This design was run with a modified .lib file in place of the original IHP SG13G2 PDK's. Gate delays, capacitances and power were changed (see the excerpt below), so these are not the results of the original IHP SG13G2. The PDK's .lef, .gds and wire RC files are unchanged.

--- config.mk ---
export PLATFORM = ihp-sg13g2
export DESIGN_NAME = lcd_bus_scheduler_flat
export DESIGN_NICKNAME = d
export VERILOG_FILES = /design/src/rtl/lcd_pkg.sv /design/src/rtl/lcd_bus_scheduler_if.sv /design/src/rtl/lcd_rr_arbiter.sv /design/src/rtl/lcd_bus_scheduler.sv /design/src/flat_wrapper.sv
export SDC_FILE = /design/constraint.sdc
export NUM_CORES = 1
export LEC_CHECK = 0
export BUFFER_PORTS_ARGS = -buffer_cell sg13g2_buf_2
export CORE_MARGIN = 25
export CORE_UTILIZATION = 29
export CTS_BUF_LIST = sg13g2_buf_2 sg13g2_buf_4 sg13g2_buf_8
export CTS_CLUSTER_SIZE = 8
export DETAILED_ROUTE_END_ITERATION = 16
export LIB_FILES = /design/modified/sg13g2_stdcell_typ_1p20V_25C.lib
export PLACE_DENSITY_LB_ADDON = 0.3
export SLEW_MARGIN = 10
export SYNTH_ARGS = -nofsm -noshare
export SYNTH_HDL_FRONTEND = slang
export SYNTH_SLANG_ARGS = --single-unit
--- constraint.sdc ---
create_clock -name clk -period 1.75 [get_ports clk]
set_clock_uncertainty 0.05 [all_clocks]
set_input_delay 0.35 -clock clk [delete_from_list [all_inputs] [get_ports clk]]
set_output_delay 0.35 -clock clk [all_outputs]
set_load 0.005 [all_outputs]
--- src/rtl/lcd_pkg.sv ---
// Shared types and constants for the HD44780-style LCD bus scheduler.
// Holds the FSM state enum, panel command bytes, init ROM and wait-class helper.
// No logic state lives here; the optional init sequence is enabled by LCD_INIT_SEQ_EN.
package lcd_pkg;

  typedef enum logic [2:0] {
    ST_POWERUP,
    ST_INIT,
    ST_IDLE,
    ST_SETUP,
    ST_PULSE,
    ST_WAIT
  } lcd_state_e;

  localparam logic [7:0] FUNC_SET   = 8'h38;
  localparam logic [7:0] DISP_ON    = 8'h0C;
  localparam logic [7:0] CLEAR      = 8'h01;
  localparam logic [7:0] ENTRY_MODE = 8'h06;
  localparam logic [7:0] HOME       = 8'h02;
  localparam logic [7:0] LINE2_ADDR = 8'hC0;

  localparam int INIT_LEN = 6;

  // Power-on init ROM: function set three times, display on, clear, entry mode.
  function automatic logic [7:0] init_byte(input logic [2:0] idx);
    logic [7:0] b;
    case (idx)
      3'd0, 3'd1, 3'd2: b = FUNC_SET;
      3'd3:             b = DISP_ON;
      3'd4:             b = CLEAR;
      3'd5:             b = ENTRY_MODE;
      default:          b = FUNC_SET;
    endcase
    return b;
  endfunction

  // Clear and home (0x02, and 0x03 whose low bit the panel ignores) are the
  // slow instructions; everything else completes in the short wait.
  function automatic logic needs_long_wait(input logic rs, input logic [7:0] data);
    return !rs && (data == CLEAR || data == HOME || data == 8'h03);
  endfunction

endpackage

--- src/rtl/lcd_bus_scheduler_if.sv ---
// Client request handshake plus LCD pin bundle for the bus scheduler.
// Ports: req_valid/req_rs/req_data/req_ready per client, lcd_data/lcd_rs/lcd_en pins.
// master = client/panel side, slave = scheduler side.
interface lcd_bus_scheduler_if;
  logic [1:0]  req_valid;
  logic [1:0]  req_rs;
  logic [15:0] req_data;
  logic [1:0]  req_ready;
  logic [7:0]  lcd_data;
  logic        lcd_rs;
  logic        lcd_en;

  modport master (
    output req_valid, req_rs, req_data,
    input  req_ready, lcd_data, lcd_rs, lcd_en
  );

  modport slave (
    input  req_valid, req_rs, req_data,
    output req_ready, lcd_data, lcd_rs, lcd_en
  );
endinterface

--- src/rtl/lcd_rr_arbiter.sv ---
// Two-way round-robin grant; pointer remembers the client served last.
// Latency: grant is combinational from valid and the pointer; pointer updates on transfer.
// Backpressure: ready only for the granted, valid client and only while en is high.
module lcd_rr_arbiter (
  input  logic       clk,
  input  logic       rst_n,
  input  logic       en,
  input  logic [1:0] valid,
  output logic [1:0] ready,
  output logic       fire,
  output logic       gnt_idx
);

  logic last_q;

  always_comb begin
    gnt_idx = 1'b0;
    if (valid == 2'b11) begin
      gnt_idx = ~last_q;
    end else if (valid[1]) begin
      gnt_idx = 1'b1;
    end
    ready = 2'b00;
    if (en && valid[gnt_idx]) begin
      ready[gnt_idx] = 1'b1;
    end
    fire = |(valid & ready);
  end

  // Reset to "client 1 served last" so client 0 wins the first contention.
  always_ff @(posedge clk or negedge rst_n) begin
    if (!rst_n) begin
      last_q <= 1'b1;
    end else if (fire) begin
      last_q <= gnt_idx;
    end
  end

endmodule

--- src/rtl/lcd_bus_scheduler.sv ---
// Shares an HD44780 LCD bus between two byte clients, sequencing setup/enable/wait timing.
// Latency: en rises T_SETUP after transfer, falls T_PULSE later, idle after T_SHORT/T_LONG more.
// Backpressure: req_ready only in IDLE for the round-robin winner; LCD_INIT_SEQ_EN adds power-on init.
// Ports: clk, rst_n, bus (slave: client handshake + lcd pins), busy, init_done.
module lcd_bus_scheduler
  import lcd_pkg::*;
#(
  parameter int T_SETUP   = 2,
  parameter int T_PULSE   = 12,
  parameter int T_SHORT   = 2000,
  parameter int T_LONG    = 80000,
  parameter int T_POWERUP = 750000
) (
  input  logic               clk,
  input  logic               rst_n,
  lcd_bus_scheduler_if.slave bus,
  output logic               busy,
  output logic               init_done
);

  localparam int T_MAX_A = (T_SETUP > T_PULSE) ? T_SETUP : T_PULSE;
  localparam int T_MAX_B = (T_SHORT > T_LONG) ? T_SHORT : T_LONG;
  localparam int T_MAX_C = (T_MAX_A > T_MAX_B) ? T_MAX_A : T_MAX_B;
  localparam int T_MAX   = (T_MAX_C > T_POWERUP) ? T_MAX_C : T_POWERUP;
  localparam int CW      = $clog2(T_MAX) + 1;

  typedef logic [CW-1:0] cnt_t;

  localparam cnt_t C_SETUP = cnt_t'(T_SETUP - 1);
  localparam cnt_t C_PULSE = cnt_t'(T_PULSE - 1);
  localparam cnt_t C_SHORT = cnt_t'(T_SHORT - 1);
  localparam cnt_t C_LONG  = cnt_t'(T_LONG - 1);

`ifdef LCD_INIT_SEQ_EN
  localparam lcd_state_e RST_STATE = ST_POWERUP;
  localparam cnt_t       RST_CNT   = cnt_t'(T_POWERUP - 1);
  localparam logic       RST_BUSY  = 1'b1;
`else
  localparam lcd_state_e RST_STATE = ST_IDLE;
  localparam cnt_t       RST_CNT   = '0;
  localparam logic       RST_BUSY  = 1'b0;
`endif

  lcd_state_e state_q, state_d;
  cnt_t       cnt_q, cnt_d;
  logic [7:0] data_q, data_d;
  logic       rs_q, rs_d;
  logic       en_q;

  logic [1:0] arb_ready;
  logic       arb_fire;
  logic       arb_gnt;

  lcd_rr_arbiter u_arb (
    .clk     (clk),
    .rst_n   (rst_n),
    .en      (state_q == ST_IDLE),
    .valid   (bus.req_valid),
    .ready   (arb_ready),
    .fire    (arb_fire),
    .gnt_idx (arb_gnt)
  );

  assign bus.req_ready = arb_ready;
  assign bus.lcd_data  = data_q;
  assign bus.lcd_rs    = rs_q;
  assign bus.lcd_en    = en_q;

`ifdef LCD_INIT_SEQ_EN
  logic [2:0] idx_q, idx_d;
  logic       init_done_q, init_done_d;
  assign init_done = init_done_q;
`else
  assign init_done = 1'b1;
`endif

  // Every state entry loads T-1; the state is left on the cycle the counter reads 0.
  always_comb begin
    state_d = state_q;
    cnt_d   = (cnt_q != '0) ? cnt_q - cnt_t'(1) : cnt_q;
    data_d  = data_q;
    rs_d    = rs_q;
`ifdef LCD_INIT_SEQ_EN
    idx_d       = idx_q;
    init_done_d = init_done_q;
`endif
    case (state_q)
`ifdef LCD_INIT_SEQ_EN
      ST_POWERUP: begin
        if (cnt_q == '0) begin
          state_d = ST_INIT;
        end
      end
      ST_INIT: begin
        data_d  = init_byte(idx_q);
        rs_d    = 1'b0;
        state_d = ST_SETUP;
        cnt_d   = C_SETUP;
      end
`endif
      ST_IDLE: begin
        if (arb_fire) begin
          data_d  = arb_gnt ? bus.req_data[15:8] : bus.req_data[7:0];
          rs_d    = bus.req_rs[arb_gnt];
          state_d = ST_SETUP;
          cnt_d   = C_SETUP;
        end
      end
      ST_SETUP: begin
        if (cnt_q == '0) begin
          state_d = ST_PULSE;
          cnt_d   = C_PULSE;
        end
      end
      ST_PULSE: begin
        if (cnt_q == '0) begin
          state_d = ST_WAIT;
          cnt_d   = needs_long_wait(rs_q, data_q) ? C_LONG : C_SHORT;
        end
      end
      ST_WAIT: begin
        if (cnt_q == '0) begin
          state_d = ST_IDLE;
`ifdef LCD_INIT_SEQ_EN
          // While init is running, WAIT loops back to INIT until the ROM is exhausted.
          if (!init_done_q) begin
            if (idx_q == 3'(INIT_LEN - 1)) begin
              init_done_d = 1'b1;
            end else begin
              idx_d   = idx_q + 3'd1;
              state_d = ST_INIT;
            end
          end
`endif
        end
      end
      default: begin
        state_d = ST_IDLE;
      end
    endcase
  end

  always_ff @(posedge clk or negedge rst_n) begin
    if (!rst_n) begin
      state_q <= RST_STATE;
      cnt_q   <= RST_CNT;
      data_q  <= 8'h00;
      rs_q    <= 1'b0;
      en_q    <= 1'b0;
      busy    <= RST_BUSY;
    end else begin
      state_q <= state_d;
      cnt_q   <= cnt_d;
      data_q  <= data_d;
      rs_q    <= rs_d;
      en_q    <= (state_d == ST_PULSE);
      busy    <= (state_d != ST_IDLE);
    end
  end

`ifdef LCD_INIT_SEQ_EN
  always_ff @(posedge clk or negedge rst_n) begin
    if (!rst_n) begin
      idx_q       <= 3'd0;
      init_done_q <= 1'b0;
    end else begin
      idx_q       <= idx_d;
      init_done_q <= init_done_d;
    end
  end
`endif

endmodule

--- src/flat_wrapper.sv ---
// flat-port wrapper written by rule: the top's interface ports become plain ports
module lcd_bus_scheduler_flat import lcd_pkg::*;
#(
  parameter int T_SETUP   = 2,
  parameter int T_PULSE   = 12,
  parameter int T_SHORT   = 2000,
  parameter int T_LONG    = 80000,
  parameter int T_POWERUP = 750000
)
  (clk, rst_n, busy, init_done, bus_req_valid, bus_req_rs, bus_req_data, bus_req_ready, bus_lcd_data, bus_lcd_rs, bus_lcd_en);
  lcd_bus_scheduler_if bus_i ();
  input  logic clk;
  input  logic rst_n;
  output logic busy;
  output logic init_done;
  input wire logic [$bits(bus_i.req_valid)-1:0] bus_req_valid;
  input wire logic [$bits(bus_i.req_rs)-1:0] bus_req_rs;
  input wire logic [$bits(bus_i.req_data)-1:0] bus_req_data;
  output wire logic [$bits(bus_i.req_ready)-1:0] bus_req_ready;
  output wire logic [$bits(bus_i.lcd_data)-1:0] bus_lcd_data;
  output wire logic [$bits(bus_i.lcd_rs)-1:0] bus_lcd_rs;
  output wire logic [$bits(bus_i.lcd_en)-1:0] bus_lcd_en;
  assign bus_i.req_valid = bus_req_valid;
  assign bus_i.req_rs = bus_req_rs;
  assign bus_i.req_data = bus_req_data;
  assign bus_req_ready = bus_i.req_ready;
  assign bus_lcd_data = bus_i.lcd_data;
  assign bus_lcd_rs = bus_i.lcd_rs;
  assign bus_lcd_en = bus_i.lcd_en;
  lcd_bus_scheduler #(.T_SETUP(T_SETUP), .T_PULSE(T_PULSE), .T_SHORT(T_SHORT), .T_LONG(T_LONG), .T_POWERUP(T_POWERUP)) u_core (.clk(clk), .rst_n(rst_n), .bus(bus_i), .busy(busy), .init_done(init_done));
endmodule
--- ihp-sg13g2_excerpts/config.mk ---
# Excerpt of ihp-sg13g2/config.mk
# The design's config.mk overrides what is set with ?=.
export DONT_USE_CELLS += \
sg13g2_lgcp_1 \
sg13g2_sighold \
sg13g2_slgcp_1 \
sg13g2_dfrbp_2
export IO_PLACER_V ?= Metal2
export IO_PLACER_H ?= Metal3
export CORE_MARGIN ?= 17.5
export PLACE_DENSITY ?= 0.65
export MIN_ROUTING_LAYER    ?= Metal2
export MAX_ROUTING_LAYER    ?= Metal5
--- ihp-sg13g2_excerpts/tech.lef ---
# Excerpt of ihp-sg13g2/lef/sg13g2_tech.lef
LAYER Metal1
  TYPE ROUTING ;
  DIRECTION HORIZONTAL ;
  PITCH 0.42 ;
  WIDTH 0.16 ;
END Metal1
LAYER Metal2
  TYPE ROUTING ;
  DIRECTION VERTICAL ;
  PITCH 0.48 ;
  WIDTH 0.20 ;
END Metal2
LAYER Metal3
  TYPE ROUTING ;
  DIRECTION HORIZONTAL ;
  PITCH 0.42 ;
  WIDTH 0.20 ;
END Metal3
LAYER Metal4
  TYPE ROUTING ;
  DIRECTION VERTICAL ;
  PITCH 0.48 ;
  WIDTH 0.20 ;
END Metal4
LAYER Metal5
  TYPE ROUTING ;
  DIRECTION HORIZONTAL ;
  PITCH 0.42 ;
  WIDTH 0.20 ;
END Metal5
# Excerpt of ihp-sg13g2/lef/sg13g2_stdcell.lef
SITE CoreSite
  CLASS CORE ;
  SIZE 0.48 BY 3.78 ;
END CoreSite
--- ihp-sg13g2_excerpts/setRC.tcl ---
# Excerpt of ihp-sg13g2/setRC.tcl
# kohm/um and pF/um, for estimates until the routed wires are extracted.
set_layer_rc -layer Metal2 -resistance 2.53519E-03 -capacitance 1.69121E-04
set_layer_rc -layer Metal3 -resistance 1.54329E-03 -capacitance 1.82832E-04
set_layer_rc -layer Metal4 -resistance 6.31424E-04 -capacitance 1.66454E-04
set_layer_rc -layer Metal5 -resistance 6.84051E-04 -capacitance 8.57431E-05
set_wire_rc -signal -resistance 2.07259E-03 -capacitance 1.73072E-04
set_wire_rc -clock -resistance 2.48603E-03 -capacitance 1.44812E-04
--- ihp-sg13g2_excerpts/modified/cells.lib ---
/* Modified .lib (not the original IHP SG13G2 values) */
/* An excerpt, not the whole library; the values are the modified ones that the flow read. Cells:
   for some kinds of gate, the type with the most total area after synthesis of the first run. It
   also covers part of the worst setup path after synthesis of the first run. Some of that path's
   arcs have their delay table, with only the index points near the path's slews and loads. Further
   tables are examples, with their first few index points only. Other cells, attributes and tables
   are omitted. */
/* /design/modified/sg13g2_stdcell_typ_1p20V_25C.lib (modified) */
library (sg13g2_stdcell_typ_1p20V_25C) {
  delay_model : table_lookup;
  capacitive_load_unit (1,pf);
  leakage_power_unit : "1pW";
  time_unit : "1ns";
  voltage_unit : "1V";
  nom_voltage : 1.2;
  power_lut_template (POWER_7x7ds1) {
    variable_1 : input_transition_time;
    variable_2 : total_output_net_capacitance;
  }
  lu_table_template (TIMING_DELAY_7x7ds1) {
    variable_1 : input_net_transition;
    variable_2 : total_output_net_capacitance;
  }
  power_lut_template (passive_POWER_7x1ds1) {
    variable_1 : input_transition_time;
  }
  cell (sg13g2_a21oi_1) {
    area : 9.072;
    cell_leakage_power : 68.6862;
    pin (Y) {
      direction : "output";
      function : "!((A1*A2)+B1)";
      timing () {
        related_pin : "A1";
        timing_sense : negative_unate;
        timing_type : combinational;
        cell_rise (TIMING_DELAY_7x7ds1) {
          index_1 ("0.0186, 0.0966, 0.174");
          index_2 ("0.001, 0.0234");
          values ( \
            "0.059576, 0.226953", \
            "0.0922627, 0.268176", \
            "0.110155, 0.302834" \
          );
        }
      }
    }
    pin (A1) {
      direction : "input";
      capacitance : 0.00280295;
      rise_capacitance : 0.00277691;
      fall_capacitance : 0.00282899;
    }
    pin (A2) {
      direction : "input";
      capacitance : 0.00283603;
      rise_capacitance : 0.00287911;
      fall_capacitance : 0.00279294;
    }
    pin (B1) {
      direction : "input";
      capacitance : 0.00267681;
      rise_capacitance : 0.00274238;
      fall_capacitance : 0.00261124;
    }
  }
  cell (sg13g2_and2_1) {
    area : 9.072;
    cell_leakage_power : 68.805;
    pin (X) {
      direction : "output";
      function : "(A*B)";
      timing () {
        related_pin : "A";
        timing_sense : positive_unate;
        timing_type : combinational;
        cell_rise (TIMING_DELAY_7x7ds1) {
          index_1 ("0.0186, 0.0966, 0.174");
          index_2 ("0.001, 0.0234, 0.039");
          values ( \
            "0.051712, 0.105364, 0.139452", \
            "0.07682, 0.131231, 0.16526", \
            "0.0932966, 0.148352, 0.182557" \
          );
        }
      }
    }
    pin (A) {
      direction : "input";
      capacitance : 0.00279682;
      rise_capacitance : 0.00279881;
      fall_capacitance : 0.00279481;
    }
    pin (B) {
      direction : "input";
      capacitance : 0.00278973;
      rise_capacitance : 0.00284845;
      fall_capacitance : 0.00273101;
    }
  }
  cell (sg13g2_buf_1) {
    area : 7.2576;
    cell_leakage_power : 65.087;
    pin (X) {
      direction : "output";
      function : "A";
    }
    pin (A) {
      direction : "input";
      capacitance : 0.00215022;
      rise_capacitance : 0.00217809;
      fall_capacitance : 0.00212235;
    }
  }
  cell (sg13g2_buf_4) {
    area : 14.5152;
    pin (X) {
      direction : "output";
      function : "A";
      timing () {
        related_pin : "A";
        timing_sense : positive_unate;
        timing_type : combinational;
        cell_fall (TIMING_DELAY_7x7ds1) {
          index_1 ("0.0186, 0.0966, 0.174");
          index_2 ("0.001, 0.0936");
          values ( \
            "0.0487068, 0.0987839", \
            "0.0778792, 0.128743", \
            "0.0971295, 0.14962" \
          );
        }
      }
    }
    pin (A) {
      direction : "input";
      capacitance : 0.00351704;
      rise_capacitance : 0.00366624;
      fall_capacitance : 0.00336785;
    }
  }
  cell (sg13g2_dfrbpq_1) {
    area : 48.9888;
    cell_leakage_power : 433.939;
    pin (Q) {
      direction : "output";
      function : "IQ";
      timing () {
        related_pin : "CLK";
        timing_sense : non_unate;
        timing_type : rising_edge;
        cell_fall (TIMING_DELAY_7x7ds1) {
          index_1 ("0.0186, 0.0966, 0.174");
          index_2 ("0.001, 0.0234");
          values ( \
            "0.189771, 0.257215", \
            "0.23603, 0.303629", \
            "0.267128, 0.334692" \
          );
        }
      }
    }
    pin (CLK) {
      direction : "input";
      capacitance : 0.00246502;
      rise_capacitance : 0.00264272;
      fall_capacitance : 0.00225769;
      internal_power () {
        rise_power (passive_POWER_7x1ds1) {
          index_1 ("0.0186, 0.0966, 0.174");
          values ( \
            "0.0146922, 0.0141785, 0.0142136" \
          );
        }
      }
    }
    pin (D) {
      direction : "input";
      capacitance : 0.00126346;
      rise_capacitance : 0.00125448;
      fall_capacitance : 0.00127245;
    }
    pin (RESET_B) {
      direction : "input";
      capacitance : 0.00452713;
      rise_capacitance : 0.00453597;
      fall_capacitance : 0.00451976;
    }
    ff (IQ,IQN) {
      clear : "RESET_B'";
      clocked_on : "CLK";
      next_state : "D";
    }
  }
  cell (sg13g2_inv_1) {
    area : 5.4432;
    cell_leakage_power : 28.9815;
    pin (Y) {
      direction : "output";
      function : "!(A)";
      timing () {
        related_pin : "A";
        timing_sense : negative_unate;
        timing_type : combinational;
        cell_rise (TIMING_DELAY_7x7ds1) {
          index_1 ("0.0186, 0.0966, 0.174");
          index_2 ("0.001, 0.0234");
          values ( \
            "0.0261172, 0.107819", \
            "0.0505884, 0.161771", \
            "0.0628133, 0.204508" \
          );
        }
      }
    }
    pin (A) {
      direction : "input";
      capacitance : 0.00318287;
      rise_capacitance : 0.00324031;
      fall_capacitance : 0.00312544;
    }
  }
  cell (sg13g2_mux2_1) {
    area : 18.144;
    cell_leakage_power : 165.047;
    pin (X) {
      direction : "output";
      function : "(!S*A0)+(S*A1)";
      timing () {
        related_pin : "A0";
        timing_sense : positive_unate;
        timing_type : combinational;
        cell_rise (TIMING_DELAY_7x7ds1) {
          index_1 ("0.0186, 0.0966");
          index_2 ("0.001, 0.0234");
          values ( \
            "0.0552114, 0.104564", \
            "0.0800298, 0.129615" \
          );
        }
      }
      internal_power () {
        related_pin : "S";
        rise_power (POWER_7x7ds1) {
          index_1 ("0.0186, 0.0966, 0.174");
          index_2 ("0.001, 0.0234, 0.039");
          values ( \
            "0.0124352, 0.0129566, 0.0129943", \
            "0.01231, 0.012805, 0.012885", \
            "0.0122673, 0.0126653, 0.0127497" \
          );
        }
      }
    }
    pin (A0) {
      direction : "input";
      capacitance : 0.0025303;
      rise_capacitance : 0.00256894;
      fall_capacitance : 0.00249165;
    }
    pin (A1) {
      direction : "input";
      capacitance : 0.002625;
      rise_capacitance : 0.00266348;
      fall_capacitance : 0.00258651;
    }
    pin (S) {
      direction : "input";
      capacitance : 0.00459578;
      rise_capacitance : 0.0046379;
      fall_capacitance : 0.00455367;
    }
  }
  cell (sg13g2_nand2_1) {
    area : 7.2576;
    cell_leakage_power : 60.1217;
    pin (Y) {
      direction : "output";
      function : "!(A*B)";
    }
    pin (A) {
      direction : "input";
      capacitance : 0.00343426;
      rise_capacitance : 0.00348389;
      fall_capacitance : 0.00338462;
    }
    pin (B) {
      direction : "input";
      capacitance : 0.00354396;
      rise_capacitance : 0.00368428;
      fall_capacitance : 0.00340364;
    }
  }
  cell (sg13g2_nand2_2) {
    area : 10.8864;
    pin (Y) {
      direction : "output";
      function : "!(A*B)";
      timing () {
        related_pin : "A";
        timing_sense : negative_unate;
        timing_type : combinational;
        cell_fall (TIMING_DELAY_7x7ds1) {
          index_1 ("0.174, 0.3294");
          index_2 ("0.001, 0.0468");
          values ( \
            "0.0604594, 0.205843", \
            "0.0763355, 0.262417" \
          );
        }
      }
    }
    pin (A) {
      direction : "input";
      capacitance : 0.00665403;
      rise_capacitance : 0.00676422;
      fall_capacitance : 0.00654385;
    }
    pin (B) {
      direction : "input";
      capacitance : 0.00679862;
      rise_capacitance : 0.00708325;
      fall_capacitance : 0.006514;
    }
  }
  cell (sg13g2_nor2_1) {
    area : 7.2576;
    cell_leakage_power : 43.9495;
    pin (Y) {
      direction : "output";
      function : "!(A+B)";
    }
    pin (A) {
      direction : "input";
      capacitance : 0.00304068;
      rise_capacitance : 0.00301218;
      fall_capacitance : 0.00306918;
    }
    pin (B) {
      direction : "input";
      capacitance : 0.00291906;
      rise_capacitance : 0.00299277;
      fall_capacitance : 0.00284534;
    }
  }
  cell (sg13g2_nor4_2) {
    area : 21.7728;
    pin (Y) {
      direction : "output";
      function : "!(A+B+C+D)";
      timing () {
        related_pin : "B";
        timing_sense : negative_unate;
        timing_type : combinational;
        cell_rise (TIMING_DELAY_7x7ds1) {
          index_1 ("0.0186, 0.0966, 0.174");
          index_2 ("0.001, 0.0468");
          values ( \
            "0.110658, 0.396457", \
            "0.137043, 0.424224", \
            "0.154215, 0.446308" \
          );
        }
      }
    }
    pin (A) {
      direction : "input";
      capacitance : 0.00575888;
      rise_capacitance : 0.00569235;
      fall_capacitance : 0.0058254;
    }
    pin (B) {
      direction : "input";
      capacitance : 0.00571716;
      rise_capacitance : 0.00569981;
      fall_capacitance : 0.0057345;
    }
    pin (C) {
      direction : "input";
      capacitance : 0.00567206;
      rise_capacitance : 0.00570015;
      fall_capacitance : 0.00564397;
    }
    pin (D) {
      direction : "input";
      capacitance : 0.00553397;
      rise_capacitance : 0.00571868;
      fall_capacitance : 0.00534926;
    }
  }
  cell (sg13g2_o21ai_1) {
    area : 9.072;
    cell_leakage_power : 91.1808;
    pin (Y) {
      direction : "output";
      function : "!((A1+A2)*B1)";
      timing () {
        related_pin : "A1";
        timing_sense : negative_unate;
        timing_type : combinational;
        cell_rise (TIMING_DELAY_7x7ds1) {
          index_1 ("0.0186, 0.0966");
          index_2 ("0.001, 0.0234");
          values ( \
            "0.0768677, 0.257171", \
            "0.109651, 0.294437" \
          );
        }
      }
      internal_power () {
        related_pin : "B1";
        rise_power (POWER_7x7ds1) {
          index_1 ("0.0186, 0.0966, 0.174");
          index_2 ("0.001, 0.0234");
          values ( \
            "0.00253743, 0.0033069", \
            "0.00230764, 0.00295326", \
            "0.0025298, 0.00273652" \
          );
        }
      }
    }
    pin (A1) {
      direction : "input";
      capacitance : 0.00414701;
      rise_capacitance : 0.00426094;
      fall_capacitance : 0.00403307;
    }
    pin (A2) {
      direction : "input";
      capacitance : 0.00410894;
      rise_capacitance : 0.00433887;
      fall_capacitance : 0.003879;
    }
    pin (B1) {
      direction : "input";
      capacitance : 0.00394784;
      rise_capacitance : 0.00405853;
      fall_capacitance : 0.00383716;
    }
  }
  cell (sg13g2_or4_1) {
    area : 14.5152;
    cell_leakage_power : 54.608;
    pin (X) {
      direction : "output";
      function : "(A+B+C+D)";
      timing () {
        related_pin : "C";
        timing_sense : positive_unate;
        timing_type : combinational;
        cell_fall (TIMING_DELAY_7x7ds1) {
          index_1 ("0.0186, 0.0966, 0.174");
          index_2 ("0.001, 0.0234");
          values ( \
            "0.197823, 0.300924", \
            "0.228319, 0.33218", \
            "0.253745, 0.358622" \
          );
        }
      }
    }
    pin (A) {
      direction : "input";
      capacitance : 0.00238082;
      rise_capacitance : 0.00239294;
      fall_capacitance : 0.00236871;
    }
    pin (B) {
      direction : "input";
      capacitance : 0.00229738;
      rise_capacitance : 0.00232967;
      fall_capacitance : 0.0022651;
    }
    pin (C) {
      direction : "input";
      capacitance : 0.00226724;
      rise_capacitance : 0.00231414;
      fall_capacitance : 0.00222035;
    }
    pin (D) {
      direction : "input";
      capacitance : 0.00219171;
      rise_capacitance : 0.00228764;
      fall_capacitance : 0.00209577;
    }
  }
  cell (sg13g2_tiehi) {
    area : 7.2576;
    cell_leakage_power : 37.743;
    pin (L_HI) {
      direction : "output";
      function : "1";
    }
  }
  cell (sg13g2_xnor2_1) {
    area : 14.5152;
    cell_leakage_power : 97.3835;
    pin (Y) {
      direction : "output";
      function : "!(A^B)";
      timing () {
        related_pin : "A";
        timing_sense : non_unate;
        timing_type : combinational;
        cell_rise (TIMING_DELAY_7x7ds1) {
          index_1 ("0.0186, 0.0966");
          index_2 ("0.001, 0.0234");
          values ( \
            "0.0446048, 0.15286", \
            "0.067189, 0.179238" \
          );
        }
      }
    }
    pin (A) {
      direction : "input";
      capacitance : 0.00505961;
      rise_capacitance : 0.00508948;
      fall_capacitance : 0.00502974;
    }
    pin (B) {
      direction : "input";
      capacitance : 0.00457948;
      rise_capacitance : 0.00459865;
      fall_capacitance : 0.00456031;
    }
  }
}
# results with the modified .lib
After elaboration in Yosys (flattened, before gate mapping). Index checks and enable logic that the tools add are counted.

Add/subtract/negate cells: 1. $lt $le $gt $ge: 2. Equal/unequal tests: 10. Mux-type cells: 21. Bitwise logic cells: 2. Reductions and logical operators: 10.

Operators by type and width (number): $mux W21 (4); $pmux W21 S3 (1); $logic_not A21 Y1 (1); $reduce_bool A21 Y1 (1); $sub A21 B1 Y21 const B (1); $mux W17 (1); $eq A8 B2 Y1 const B (2); $mux W3 (4); $pmux W3 S4 (1); $eq A3 B3 Y1 const B (3); $eq A8 B1 Y1 const B (1); $mux W8 (1); $mux W1 (7); $eq A3 B2 Y1 const B (2); $logic_and A1 B1 Y1 (3); $ne A3 B2 Y1 const B (1); $and A2 B2 Y2 (1); $eq A2 B2 Y1 const B (1); $logic_or A1 B1 Y1 (2); $lt A1 B2 Y1 const B (1); $mux W2 (1); $reduce_and A2 Y1 (1); $reduce_or A2 Y1 (1); $demux W1 S1 (1); 3 further kinds (3).

Bits in registers: 36. Input bits: 22. Output and inout bits: 14. Word-level logic and storage cells: 53.

Logic depth before layout (Yosys ltp). Gate-level depths: netlist of the first run.

Depth in word-level cells: 12. Mapped depth: 7. Gate-level depth less buffers: 5.

By module. From an unflattened synthesis of the first run, not the netlist that was laid out.

Cells, all modules: 196. Area total of the unflattened synthesis: 3305.7 um^2.

By module, submodules not included: lcd_bus_scheduler (times used 1, cells each 185, area an instance 3167.9 um^2, seq. area each 1714.6 um^2); lcd_rr_arbiter (times used 1, cells each 11, area an instance 137.9 um^2, seq. area each 49.0 um^2).

Worst setup path after synthesis of the first run. No wires, ideal clock.

Kind: register to register. From: register u_core.cnt_q[0]. To: register u_core.cnt_q[17]. Setup time: 161 ps. Arrival: 1252 ps. Required time: 1539 ps. Setup slack: 287 ps. Stages on the path, launching flop included: 7. Buffers on the path: 1. Clock period less this slack: 1463 ps. Cell sequence: dfrbpq_1 -> or4_1 -> buf_4 -> nor4_2 -> nand2_2 -> or4_1 -> a21oi_1.

Longest elaborated chain between the ends: 4. Elaborated cells on any way between the ends: 8. Classes of those cells: 1 x add/sub; 5 x mux; 2 x reduce/logical.

RTL lines: from (decl) (RTL line lcd_bus_scheduler.sv:45) `cnt_t cnt_q, cnt_d;`; from (signal assigned) (RTL line lcd_bus_scheduler.sv:153) `cnt_q <= cnt_d;`; $sub A21 B1 Y21 / $reduce_bool A21 Y1 (equally long branches) (RTL line lcd_bus_scheduler.sv:80) `cnt_d = (cnt_q != '0) ? cnt_q - cnt_t'(1) : cnt_q;`; $mux W21 (RTL line lcd_bus_scheduler.sv:80); $mux W21 (on tied branches) (RTL line lcd_bus_scheduler.sv:116, lcd_bus_scheduler.sv:102, lcd_bus_scheduler.sv:110); $pmux W21 S3 * (RTL line lcd_bus_scheduler.sv:87) `case (state_q)`; named net u_core.cnt_d[17] (RTL line lcd_bus_scheduler.sv:45).

The timed path passes the listed nets; every way through them passes the cells marked *. A chain may end at the register's enable or synchronous reset.

Worst setup path in the final report of the first run.
From: register u_core.cnt_q[5]. To: register u_core.cnt_q[12].

The elaborated chain is that of the path after synthesis.

Use of the excerpt's cells after synthesis of the first run.
Cells by type: dfrbpq_1 (number 36, area of all instances 1763.6 um^2); mux2_1 (number 20, area of all instances 362.9 um^2); o21ai_1 (number 20, area of all instances 181.4 um^2); nor2_1 (number 12, area of all instances 87.1 um^2); or4_1 (number 6, area of all instances 87.1 um^2); xnor2_1 (number 6, area of all instances 87.1 um^2); a21oi_1 (number 7, area of all instances 63.5 um^2); nand2_1 (number 8, area of all instances 58.1 um^2); buf_1 (number 7, area of all instances 50.8 um^2); nor4_2 (number 2, area of all instances 43.5 um^2); and2_1 (number 4, area of all instances 36.3 um^2); nand2_2 (number 2, area of all instances 21.8 um^2); inv_1 (number 3, area of all instances 16.3 um^2); buf_4 (number 1, area of all instances 14.5 um^2); tiehi (number 1, area of all instances 7.3 um^2); other types (14) (number 35, area of all instances 390.1 um^2); all cells (number 170, area of all instances 3271.4 um^2).

Slew, load and delay along the worst setup path after synthesis of the first run. No wires, ideal clock.

Kind: register to register. Launch clock arrival: 0.0000 ns.

Arcs: dfrbpq_1 (pins CLK->Q, transitions rise->fall, input slew 0.0000 ns, fanout 5, load capacitance 0.0177 pF, arc delay 0.2289 ns, arrival at the output 0.2289 ns); or4_1 (pins C->X, transitions fall->fall, input slew 0.0766 ns, fanout 1, load capacitance 0.0034 pF, arc delay 0.2315 ns, arrival at the output 0.4604 ns); buf_4 (pins A->X, transitions fall->fall, input slew 0.0516 ns, fanout 7, load capacitance 0.0270 pF, arc delay 0.0752 ns, arrival at the output 0.5357 ns); nor4_2 (pins B->Y, transitions fall->rise, input slew 0.0283 ns, fanout 7, load capacitance 0.0279 pF, arc delay 0.2822 ns, arrival at the output 0.8178 ns); nand2_2 (pins A->Y, transitions rise->fall, input slew 0.3046 ns, fanout 4, load capacitance 0.0135 pF, arc delay 0.1227 ns, arrival at the output 0.9405 ns); or4_1 (pins C->X, transitions fall->fall, input slew 0.0958 ns, fanout 1, load capacitance 0.0028 pF, arc delay 0.2365 ns, arrival at the output 1.1770 ns); a21oi_1 (pins A1->Y, transitions fall->rise, input slew 0.0496 ns, fanout 1, load capacitance 0.0012 pF, arc delay 0.0745 ns, arrival at the output 1.2515 ns).

Arrival: 1.2515 ns. Required time: 1.5387 ns. Setup slack: 0.2872 ns.

# results with the modified .lib
==> reports/qor.yml, run 1 <==
vdd_drop_max_mv: 3.76
cts_buffer_depth: 2
io_buffers: 34
finalNonFillerCells: 222
synth_cells: 170
drtIter0Drc: 29
cts_resized: 0
slowest_stage: "or4_1"
finalSetupViolations: 0
fp.dieH_um: 156
pwr-share-seq: 0.670
gp_congestion: 0.516
vias: 1280
path_cells: "or4_1 -> nor4_2 -> nand3b_1 -> or2_1 -> o21ai_1"
wl_um: 5490
area_delta_synth_final_pct: 15.4
fin_nets: 242
cts_setup_buffers: 0
dp_cells: 209
io_pins: 36
hpwl_um: 4290
cts_tree: "done"
remaining_drc_errors: 0
start_util: 0.304
worstPathMaxFanout: 6
synth_area_leader_cell: "dfrbpq_1"
syn_nets: 192
worstPathArrival_ps: 1500
die_area_um2: 24400
synth_top_area_frac: 0.539
power_leakage_nw: 298
grt_overflow_total: 0
cellPowerDensity_nw_per_um2: 567
cts_hold_buffers: 0
worstPathRequired_ps: 1690
htreeDepth: 3
max_freq_mhz: 641
tightest_slew_ps: 279
grt_usage: 0.0339
final.min_clock_period_ps: 1560
synth_ff_type: "dfrbpq_1"
drive_above_1_share: 0.252
cp-end-kind: "flip-flop"
worstSetupStartpointType: "flip-flop"
yosys_warnings: 1
sw_frac_of_total: 0.0881
timing.setup.tns_ps: 0
root_buffer: "buf_4"
p_int_w: 0.00195
die_x_um: 156
grt_max_degree: 9
ys_seq_elements: 36
rsz0062_at_grt: "false"
power_frac_comb: 0.029
fin_util: 0.350
netlist_area_um2: 3270
p_sw_w: 0.000189
hold_violations: 0
seq_area_frac_synth: 0.539
n_tap_cell: 0
ant_nets: 0
yosysUniqueCellTypes: 29
rows: 27
grt_pass1_wl_um: 8920
slew_headroom: 0.889
firstDrtPassIters: 4
clkSlewWorstSetupHoldPaths_ps: 30
synth.area.top_cells: "dfrbpq_1 (54%), mux2_1 (11%), o21ai_1 (5.5%)"
antenna_found_initial: 0
insertion_delay_ps: 160
crit_type: "reg2reg"
cts_buffers: 9
diodes: 0
core-area_um2: 10800
finalCritPeriodShare: 0.892
wl_per_cell_um: 24.7
cts_sinks: 36
maxCapViolCount: 0
fin_total_pwr_w: 0.00214
hold_class: "reg2reg"
pwr-share-clk: 0.301
status: "finished, final reports clean"
drv_fanout: 0
avgViaCountPerCell: 5.77
avgSynthCellArea_um2: 19.2
max_stage_delay_ps: 370
maxSlewViolCount: 0
grt_pass1_vias: 1453
-- per-layer routing --
layer | wire [um] | vias to the layer above | global-route usage
Metal1 | - | 728 | -
Metal2 | 2590 | 548 | 0.0726
Metal3 | 2860 | 4 | 0.0635
Metal4 | 39 | 0 | 0
Metal5 | 0 | - | 0
-- power groups by stage --
stage | clock network [W] | registers [W] | logic, W
finish | 0.000645 | 0.00143 | 0.0000617
global route | 0.000698 | 0.00143 | 0.0000669
CTS | 0.000661 | 0.00143 | 0.0000620
detailed placement | 0 | 0.00144 | 0.0000619
global placement | 0 | 0.00144 | 0.0000611
floorplan | 0 | 0.00145 | 0.0000202
-- state kept, by name (all words and copies together) (netlist names) --
| name | cells |
|---|---|
| u_core.u_arb.last_q | 1 |
| u_core.busy | 1 |
| u_core.bus.lcd_data | 8 |
| u_core.state_q | 3 |
| u_core.bus.lcd_rs | 1 |
| u_core.cnt_q | 21 |
| u_core.bus.lcd_en | 1 |
-- layout by cell type (no fill, tap or decap), types with 2 or more instances in the layout --
cell / instances
nor2_1: 12
or3_2: 2
dfrbpq_1: 36
and2_1: 4
nor3_1: 6
nand2b_1: 3
buf_2: 39
nand2_2: 2
buf_1: 13
nand3b_1: 3
xor2_1: 5
or4_1: 6
nand2_1: 8
inv_1: 3
buf_4: 9
xnor2_1: 6
nand3_1: 3
nor2b_1: 4
o21ai_1: 20
mux2_1: 20
a21oi_1: 7
nor4_1: 3
nor4_2: 2
-- cell usage after synthesis (2+ instances only) --
library cell   n
nand2_1        8
buf_1          7
nand3b_1       3
and2_1         4
nor4_2         2
a21oi_1        7
xor2_1         5
nor2_1        12
nor3_1         6
or3_2          2
o21ai_1       20
nor4_1         3
nor2b_1        4
dfrbpq_1      36
inv_1          3
nand2b_1       3
xnor2_1        6
nand2_2        2
nand3_1        3
or4_1          6
mux2_1        20
-- metrics by stage --
step                hold slack, ps  instance area [um2]  setup slack (ps)
floorplan                      279                 3270               287
global placement               283                 3610               224
detailed placement             289                 3610               191
CTS                            299                 3780               180
global route                   315                 3780              77.4
finish                         293                 3780               189
-- final cells by class --
class,count,area [um2]
Clock buffer,13,167
Fill cell,694,7000
Inverter,3,16.3
Multi-Input combinational cell,121,1410
Sequential cell,36,1760
Tie cell,1,7.26
Timing Repair Buffer,48,412
-- critical path: cells and delay by family, from the launching register on --
kind,cells,cell delay [ps]
compound gates,1,80
flops,1,260
simple gates,4,1000
-- worst paths after layout --
kind | from | endpoint | slack, ps | depth (start not counted)
setup / recovery | u_core.cnt_q[5]$_DFF_PN0_ | u_core.cnt_q[12]$_DFF_PN0_ | 190 | 5
hold / removal | u_core.bus.lcd_data[6]$_DFFE_PN0P_ | u_core.bus.lcd_data[6]$_DFFE_PN0P_ | 290 | 1
setup reg to reg | u_core.cnt_q[5]$_DFF_PN0_ | u_core.cnt_q[12]$_DFF_PN0_ | 190 | 5
hold reg to reg | u_core.bus.lcd_data[6]$_DFFE_PN0P_ | u_core.bus.lcd_data[6]$_DFFE_PN0P_ | 290 | 1
max in group asynchronous | rst_n | u_core.cnt_q[8]$_DFF_PN0_ | 920 | 3
min in group asynchronous | rst_n | u_core.bus.lcd_data[2]$_DFFE_PN0P_ | 350 | 1
-- logic make-up (layout without fill, tap and decap cells) --
family | count (synthesis) | in the layout | share of synthesized area
AO/OA/AOI/OAI | 29 | 29 | 0.0832
multiplexers | 20 | 20 | 0.111
buffers and inverters | 12 | 64 | 0.0277
AND/OR/NAND/NOR | 61 | 61 | 0.188
flip-flops | 36 | 36 | 0.539
other | 1 | 1 | 0.00222
XOR/XNOR | 11 | 11 | 0.0488
(Power assumes the default switching activity.)
==> run 2: changes to the inputs <==
--- a/config.mk
+++ b/config.mk
@@ -6,7 +6,7 @@
 export NUM_CORES = 1
 export LEC_CHECK = 0
 export BUFFER_PORTS_ARGS = -buffer_cell sg13g2_buf_2
-export CORE_MARGIN = 25
+export CORE_MARGIN = 35
 export CORE_UTILIZATION = 29
 export CTS_BUF_LIST = sg13g2_buf_2 sg13g2_buf_4 sg13g2_buf_8
 export CTS_CLUSTER_SIZE = 8
# results with the modified .lib
==> reports/qor.yml, run 2 (synthesized netlist as in run 1, its figures left out) <==
status: "finished, final reports clean"  # unchanged
top_register: "u_core.cnt_q"  # unchanged
cts_resized: 0  # unchanged
cts_hold_buffers: 0  # unchanged
wl_per_cell_um: 26.6  # was 24.7 um
n_tap_cell: 0  # unchanged
max_freq_mhz: 644  # was 641 MHz
grt_pass1_vias: 1355  # was 1,453
hpwl_um: 4740  # was 4290 um
start_util: 0.302  # was 0.304
final_cell_mix: "buf_2 (39), dfrbpq_1 (36), mux2_1 (20), o21ai_1 (20)"  # was buf_2 (39), dfrbpq_1 (36), mux2_1 (20), o21ai_1 (20), buf_1 (13)
firstDrtPassIters: 4  # unchanged
avgViaCountPerCell: 5.96  # was 5.77
slew_headroom: 0.903  # was 0.889
slowest_stage: "or4_1"  # unchanged
clkSlewWorstSetupHoldPaths_ps: 30  # about the same
hold_class: "reg2reg"  # unchanged
rows: 27  # unchanged
worstPathArrival_ps: 1510  # was 1500 ps
die_x_um: 176  # was 156 um
grt_pass1_wl_um: 8780  # was 8920 um
tightest_slew_ps: 244  # was 279 ps
root_buffer: "buf_4"  # unchanged
gp_congestion: 0.518  # was 0.516
core-area_um2: 10800  # about the same
crit_type: "reg2reg"  # unchanged
largest_reg_flops: 21  # unchanged
vdd_drop_max_mv: 5.28  # was 3.76 mV
rsz0062_at_grt: "false"  # unchanged
path_cells: "or4_1 -> nor4_2 -> nand2_2 -> nand2_1 -> buf_2 -> o21ai_1"  # was or4_1 -> nor4_2 -> nand3b_1 -> or2_1 -> o21ai_1
maxSlewViolCount: 0  # unchanged
cts_sinks: 36  # unchanged
fp.dieH_um: 176  # was 156 um
final.min_clock_period_ps: 1550  # was 1560 ps
timing.setup.tns_ps: 0  # unchanged
power_leakage_nw: 299  # was 298 nW
cts_setup_buffers: 0  # unchanged
antenna_found_initial: 0  # unchanged
max_stage_delay_ps: 380  # was 370 ps
diodes: 0  # unchanged
die_area_um2: 31100  # was 24,400 um2
cp-end-kind: "flip-flop"  # unchanged
vias: 1317  # was 1,280
fin_util: 0.348  # was 0.350
cts_buffers: 9  # unchanged
finalCritPeriodShare: 0.887  # was 0.892
rrSetupSlack_ps: 200  # was 190 ps
grt_max_degree: 9  # unchanged
drv_fanout: 0  # unchanged
hold_violations: 0  # unchanged
io_buffers: 34  # unchanged
insertion_delay_ps: 170  # was 160 ps
ant_nets: 0  # unchanged
wl_um: 5870  # was 5490 um
worstSetupStartpointType: "flip-flop"  # unchanged
grt_usage: 0.0264  # was 0.0339
worstPathRequired_ps: 1710  # was 1690 ps
worstPathMaxFanout: 7  # was 6
fin_nets: 241  # was 242
htreeDepth: 3  # unchanged
area_delta_synth_final_pct: 15.2  # was 15.4%
remaining_drc_errors: 0  # unchanged
fill_cells: 703  # was 694
drive_above_1_share: 0.253  # was 0.252
whs_ps: 294  # was 293 ps
finalSetupViolations: 0  # unchanged
grt_overflow_total: 0  # unchanged
io_pins: 36  # unchanged
drtIter0Drc: 53  # was 29
maxCapViolCount: 0  # unchanged
cts_tree: "done"  # unchanged
final_common_cell: "buf_2"  # unchanged
cellPowerDensity_nw_per_um2: 570  # was 567 nW/um2
cts_buffer_depth: 2  # unchanged
==> run 2: power by group <==
| group | total [W] | switching (W) | internal (W) |
|---|---|---|---|
| clock | 0.000652 | 0.000176 | 0.000475 |
| combinational | 0.0000612 | 0.0000185 | 0.0000427 |
| sequential | 0.00143 | 0 | 0.00143 |
| total | 0.00215 | 0.000195 | 0.00195 |
==> run 2: worst max-delay path, delay by kind of cell (launching register included) <==
kind | cells | cell delay [ps]
flip-flops | 1 | 260
buffers and inverters | 1 | 130
AO/OA/AOI/OAI | 1 | 80
AND/OR/NAND/NOR | 4 | 880
==> run 2: stage by stage <==
step	setup slack (ps)	power, W	cells	instance area [um2]
3_3_place_gp	253	0.00151	208	3600
2_1_floorplan	287	0.00147	170	3270
3_5_place_dp	194	0.00151	208	3600
4_1_cts	178	0.00216	221	3770
6_report	198	0.00215	221	3770
5_1_grt	92.2	0.00220	221	3770
==> run 2: final timing paths <==
check	start	endpoint	cells after the start
hold / removal	u_core.bus.lcd_data[3]$_DFFE_PN0P_	u_core.bus.lcd_data[3]$_DFFE_PN0P_	1
hold reg to reg	u_core.bus.lcd_data[3]$_DFFE_PN0P_	u_core.bus.lcd_data[3]$_DFFE_PN0P_	1
max in group asynchronous	rst_n	u_core.bus.lcd_data[6]$_DFFE_PN0P_	3
min in group asynchronous	rst_n	u_core.cnt_q[11]$_DFF_PN0_	1
setup reg to reg	u_core.cnt_q[5]$_DFF_PN0_	u_core.cnt_q[4]$_DFF_PN0_	6
setup / recovery	u_core.cnt_q[5]$_DFF_PN0_	u_core.cnt_q[4]$_DFF_PN0_	6
==> run 2: area by class of cell <==
class | count | area, um2 | area share
Timing Repair Buffer | 47 | 405 | 0.107
Multi-Input combinational cell | 121 | 1410 | 0.374
Inverter | 3 | 16.3 | 0.00433
Sequential cell | 36 | 1760 | 0.468
Clock buffer | 13 | 167 | 0.0443
Tie cell | 1 | 7.26 | 0.00193
==> run 2: per-layer routing <==
metal / wire length, um / up-vias / track usage
Metal2: 2910 / 577 / 0.0584
Metal3: 2920 / 13 / 0.0480
Metal5: 0 / - / 0
Metal1: - / 727 / -
Metal4: 50 / 0 / 0
==> run 3: changes to the inputs <==
--- a/config.mk
+++ b/config.mk
@@ -9,10 +9,11 @@
 export CORE_MARGIN = 35
 export CORE_UTILIZATION = 29
 export CTS_BUF_LIST = sg13g2_buf_2 sg13g2_buf_4 sg13g2_buf_8
-export CTS_CLUSTER_SIZE = 8
+export CTS_CLUSTER_SIZE = 5
 export DETAILED_ROUTE_END_ITERATION = 16
 export LIB_FILES = /design/modified/sg13g2_stdcell_typ_1p20V_25C.lib
 export PLACE_DENSITY_LB_ADDON = 0.3
+export SETUP_SLACK_MARGIN = 0.4
 export SLEW_MARGIN = 10
 export SYNTH_ARGS = -nofsm -noshare
 export SYNTH_HDL_FRONTEND = slang
# results with the modified .lib
==> reports/qor.yml, run 3 (synthesized netlist as in run 1, its figures left out) <==
status: "finished, final reports clean"  # unchanged
wl_metal2_um: 3160  # was 2910 um
power_leakage_nw: 284  # was 299 nW
path_cells: "or4_1 -> buf_4 -> buf_1 -> nor4_2 -> buf_2 -> buf_1 -> nand3b_1 -> mux2_1 -> and2_1"  # was or4_1 -> nor4_2 -> nand2_2 -> nand2_1 -> buf_2 -> o21ai_1
slowest_stage: "or4_1"  # unchanged
slew_headroom: 0.893  # was 0.903
die_area_um2: 31100  # unchanged
hp-start: "u_core.bus.lcd_data[4]$_DFFE_PN0P_"  # was u_core.bus.lcd_data[3]$_DFFE_PN0P_
reg2reg_from: "u_core.cnt_q[2]$_DFF_PN0_"  # was u_core.cnt_q[5]$_DFF_PN0_
cts_tree: "done"  # unchanged
routed-wl-metal3_um: 3420  # was 2920 um
worst-path-buf-inv: 4  # was 1
crit_type: "reg2reg"  # unchanged
grt_usage: 0.0287  # was 0.0264
grt_pass1_wl_um: 9630  # was 8780 um
remaining_drc_errors: 0  # unchanged
cts_sinks: 36  # unchanged
htreeDepth: 3  # unchanged
grt_overflow_total: 0  # unchanged
vias: 1435  # was 1,317
avgViaCountPerCell: 5.58  # was 5.96
fp.dieH_um: 176  # unchanged
drive_above_1_share: 0.350  # was 0.253
busiest_layer: "Metal2"  # unchanged
rsz0062_at_grt: "true"  # was false
maxSlewViolCount: 0  # unchanged
grt_max_degree: 9  # unchanged
tightest_slew_ps: 268  # was 244 ps
root_buffer: "buf_4"  # unchanged
die_x_um: 176  # unchanged
diodes: 0  # unchanged
io_pins: 36  # unchanged
top_register: "u_core.cnt_q"  # unchanged
hold_violations: 0  # unchanged
fill_cells: 686  # was 703
gp_congestion: 0.534  # was 0.518
max_stage_delay_ps: 250  # was 380 ps
metal4_length_um: 49  # was 50 um
use_metal2: 0.0591  # was 0.0584
cts_buffer_depth: 2  # unchanged
finalWorstSetupSlack_ps: 322  # was 198 ps
finalSetupViolations: 0  # unchanged
io_buffers: 34  # unchanged
cts_hold_buffers: 0  # unchanged
cellPowerDensity_nw_per_um2: 528  # was 570 nW/um2
grt_pass1_vias: 1473  # was 1,355
worstSetupStartpointType: "flip-flop"  # unchanged
finalNonFillerCells: 257  # was 221
insertion_delay_ps: 170  # about the same
final.min_clock_period_ps: 1430  # was 1550 ps
fin_util: 0.389  # was 0.348
final_common_cell: "buf_2"  # unchanged
final_cell_mix: "buf_2 (47), buf_1 (34), dfrbpq_1 (30)"  # was buf_2 (39), dfrbpq_1 (36), mux2_1 (20), o21ai_1 (20)
clkSlewWorstSetupHoldPaths_ps: 30  # about the same
cp_top_family: "simple AND/OR/NAND/NOR gates"  # unchanged
worstPathArrival_ps: 1410  # was 1510 ps
cts_buffers: 9  # unchanged
ant_nets: 0  # unchanged
gr-usage-metal4: 0  # unchanged
area_delta_synth_final_pct: 28.6  # was 15.2%
finalCritPeriodShare: 0.816  # was 0.887
worstPathRequired_ps: 1730  # was 1710 ps
largest_reg_flops: 21  # unchanged
rows: 27  # unchanged
hpwl_um: 4740  # about the same
timing.setup.tns_ps: 0  # unchanged
start_util: 0.302  # unchanged
worstSetupStartpoint: "u_core.cnt_q[2]$_DFF_PN0_"  # was u_core.cnt_q[5]$_DFF_PN0_
worstPathMaxFanout: 6  # was 7
hold_class: "reg2reg"  # unchanged
cp-end-kind: "flip-flop"  # unchanged
wl_per_cell_um: 25.8  # was 26.6 um
firstDrtPassIters: 4  # unchanged
dpl_worst_slack_ps: 168  # was 194 ps
max_freq_mhz: 700  # was 644 MHz
drv_fanout: 0  # unchanged
dp_cells: 207  # was 208
use_metal3: 0.0556  # was 0.0480
maxCapViolCount: 0  # unchanged
antenna_found_initial: 0  # unchanged
drtIter0Drc: 32  # was 53
cp_common_cell: "buf_1"
fin_nets: 274  # was 241
core-area_um2: 10800  # unchanged
vdd_drop_max_mv: 4.76  # was 5.28 mV
whs_ps: 292  # was 294 ps
wl_um: 6630  # was 5870 um
n_tap_cell: 0  # unchanged
-- run 3: final timing paths --
path / to / slack, ps / cells after the start
min in group asynchronous: u_core.cnt_q[2]$_DFF_PN0_ / 370 / 1
worst max-delay path: u_core.cnt_q[18]$_DFF_PN0_ / 320 / 9
worst min-delay path: u_core.bus.lcd_data[4]$_DFFE_PN0P_ / 290 / 1
max in group asynchronous: u_core.bus.lcd_data[2]$_DFFE_PN0P_ / 900 / 3
worst max register to register: u_core.cnt_q[18]$_DFF_PN0_ / 320 / 9
worst min register to register: u_core.bus.lcd_data[4]$_DFFE_PN0P_ / 290 / 1
-- run 3: per-stage QoR --
| stage | instance area, um2 | total power, W |
|---|---|---|
| 4_1_cts | 4000 | 0.00224 |
| 5_1_grt | 4210 | 0.00228 |
| 3_3_place_gp | 3600 | 0.00151 |
| 3_5_place_dp | 3600 | 0.00151 |
| 6_report | 4210 | 0.00222 |
| 2_1_floorplan | 3280 | 0.00147 |
-- run 3: per-layer routing --
layer,part of all wire,vias up
Metal2,0.48,633
Metal3,0.52,9
Metal5,0,-
Metal1,-,793
Metal4,0.0074,0
-- run 3: repair_timing --
action / 4_1_cts / 5_1_grt
setup buffers: 18 / 16
cloned: 0 / 0
endpoints found under the setup margin: 27 / 26
gates resized for setup: 14 / 16
pin swaps: 10 / 12
-- run 3: final cells by class --
cell class,instances,area (um2),area share
Inverter,3,16.3,0.00388
Sequential cell,36,1770,0.422
Tie cell,1,7.26,0.00172
Multi-Input combinational cell,121,1490,0.354
Clock buffer,16,194,0.0461
Timing Repair Buffer,80,724,0.172
-- run 3: worst register-to-register path: stages (launching register included) --
cell,delay [ps]
dfrbpq_1,240
or4_1,250
buf_4,80
buf_1,60
nor4_2,180
buf_2,130
buf_1,60
nand3b_1,90
mux2_1,110
and2_1,60
-- run 3: power by group --
| group | internal [W] | switching, W | total, W |
|---|---|---|---|
| logic | 0.0000420 | 0.0000190 | 0.0000610 |
| registers | 0.00143 | 0 | 0.00143 |
| clock network | 0.000543 | 0.000184 | 0.000727 |
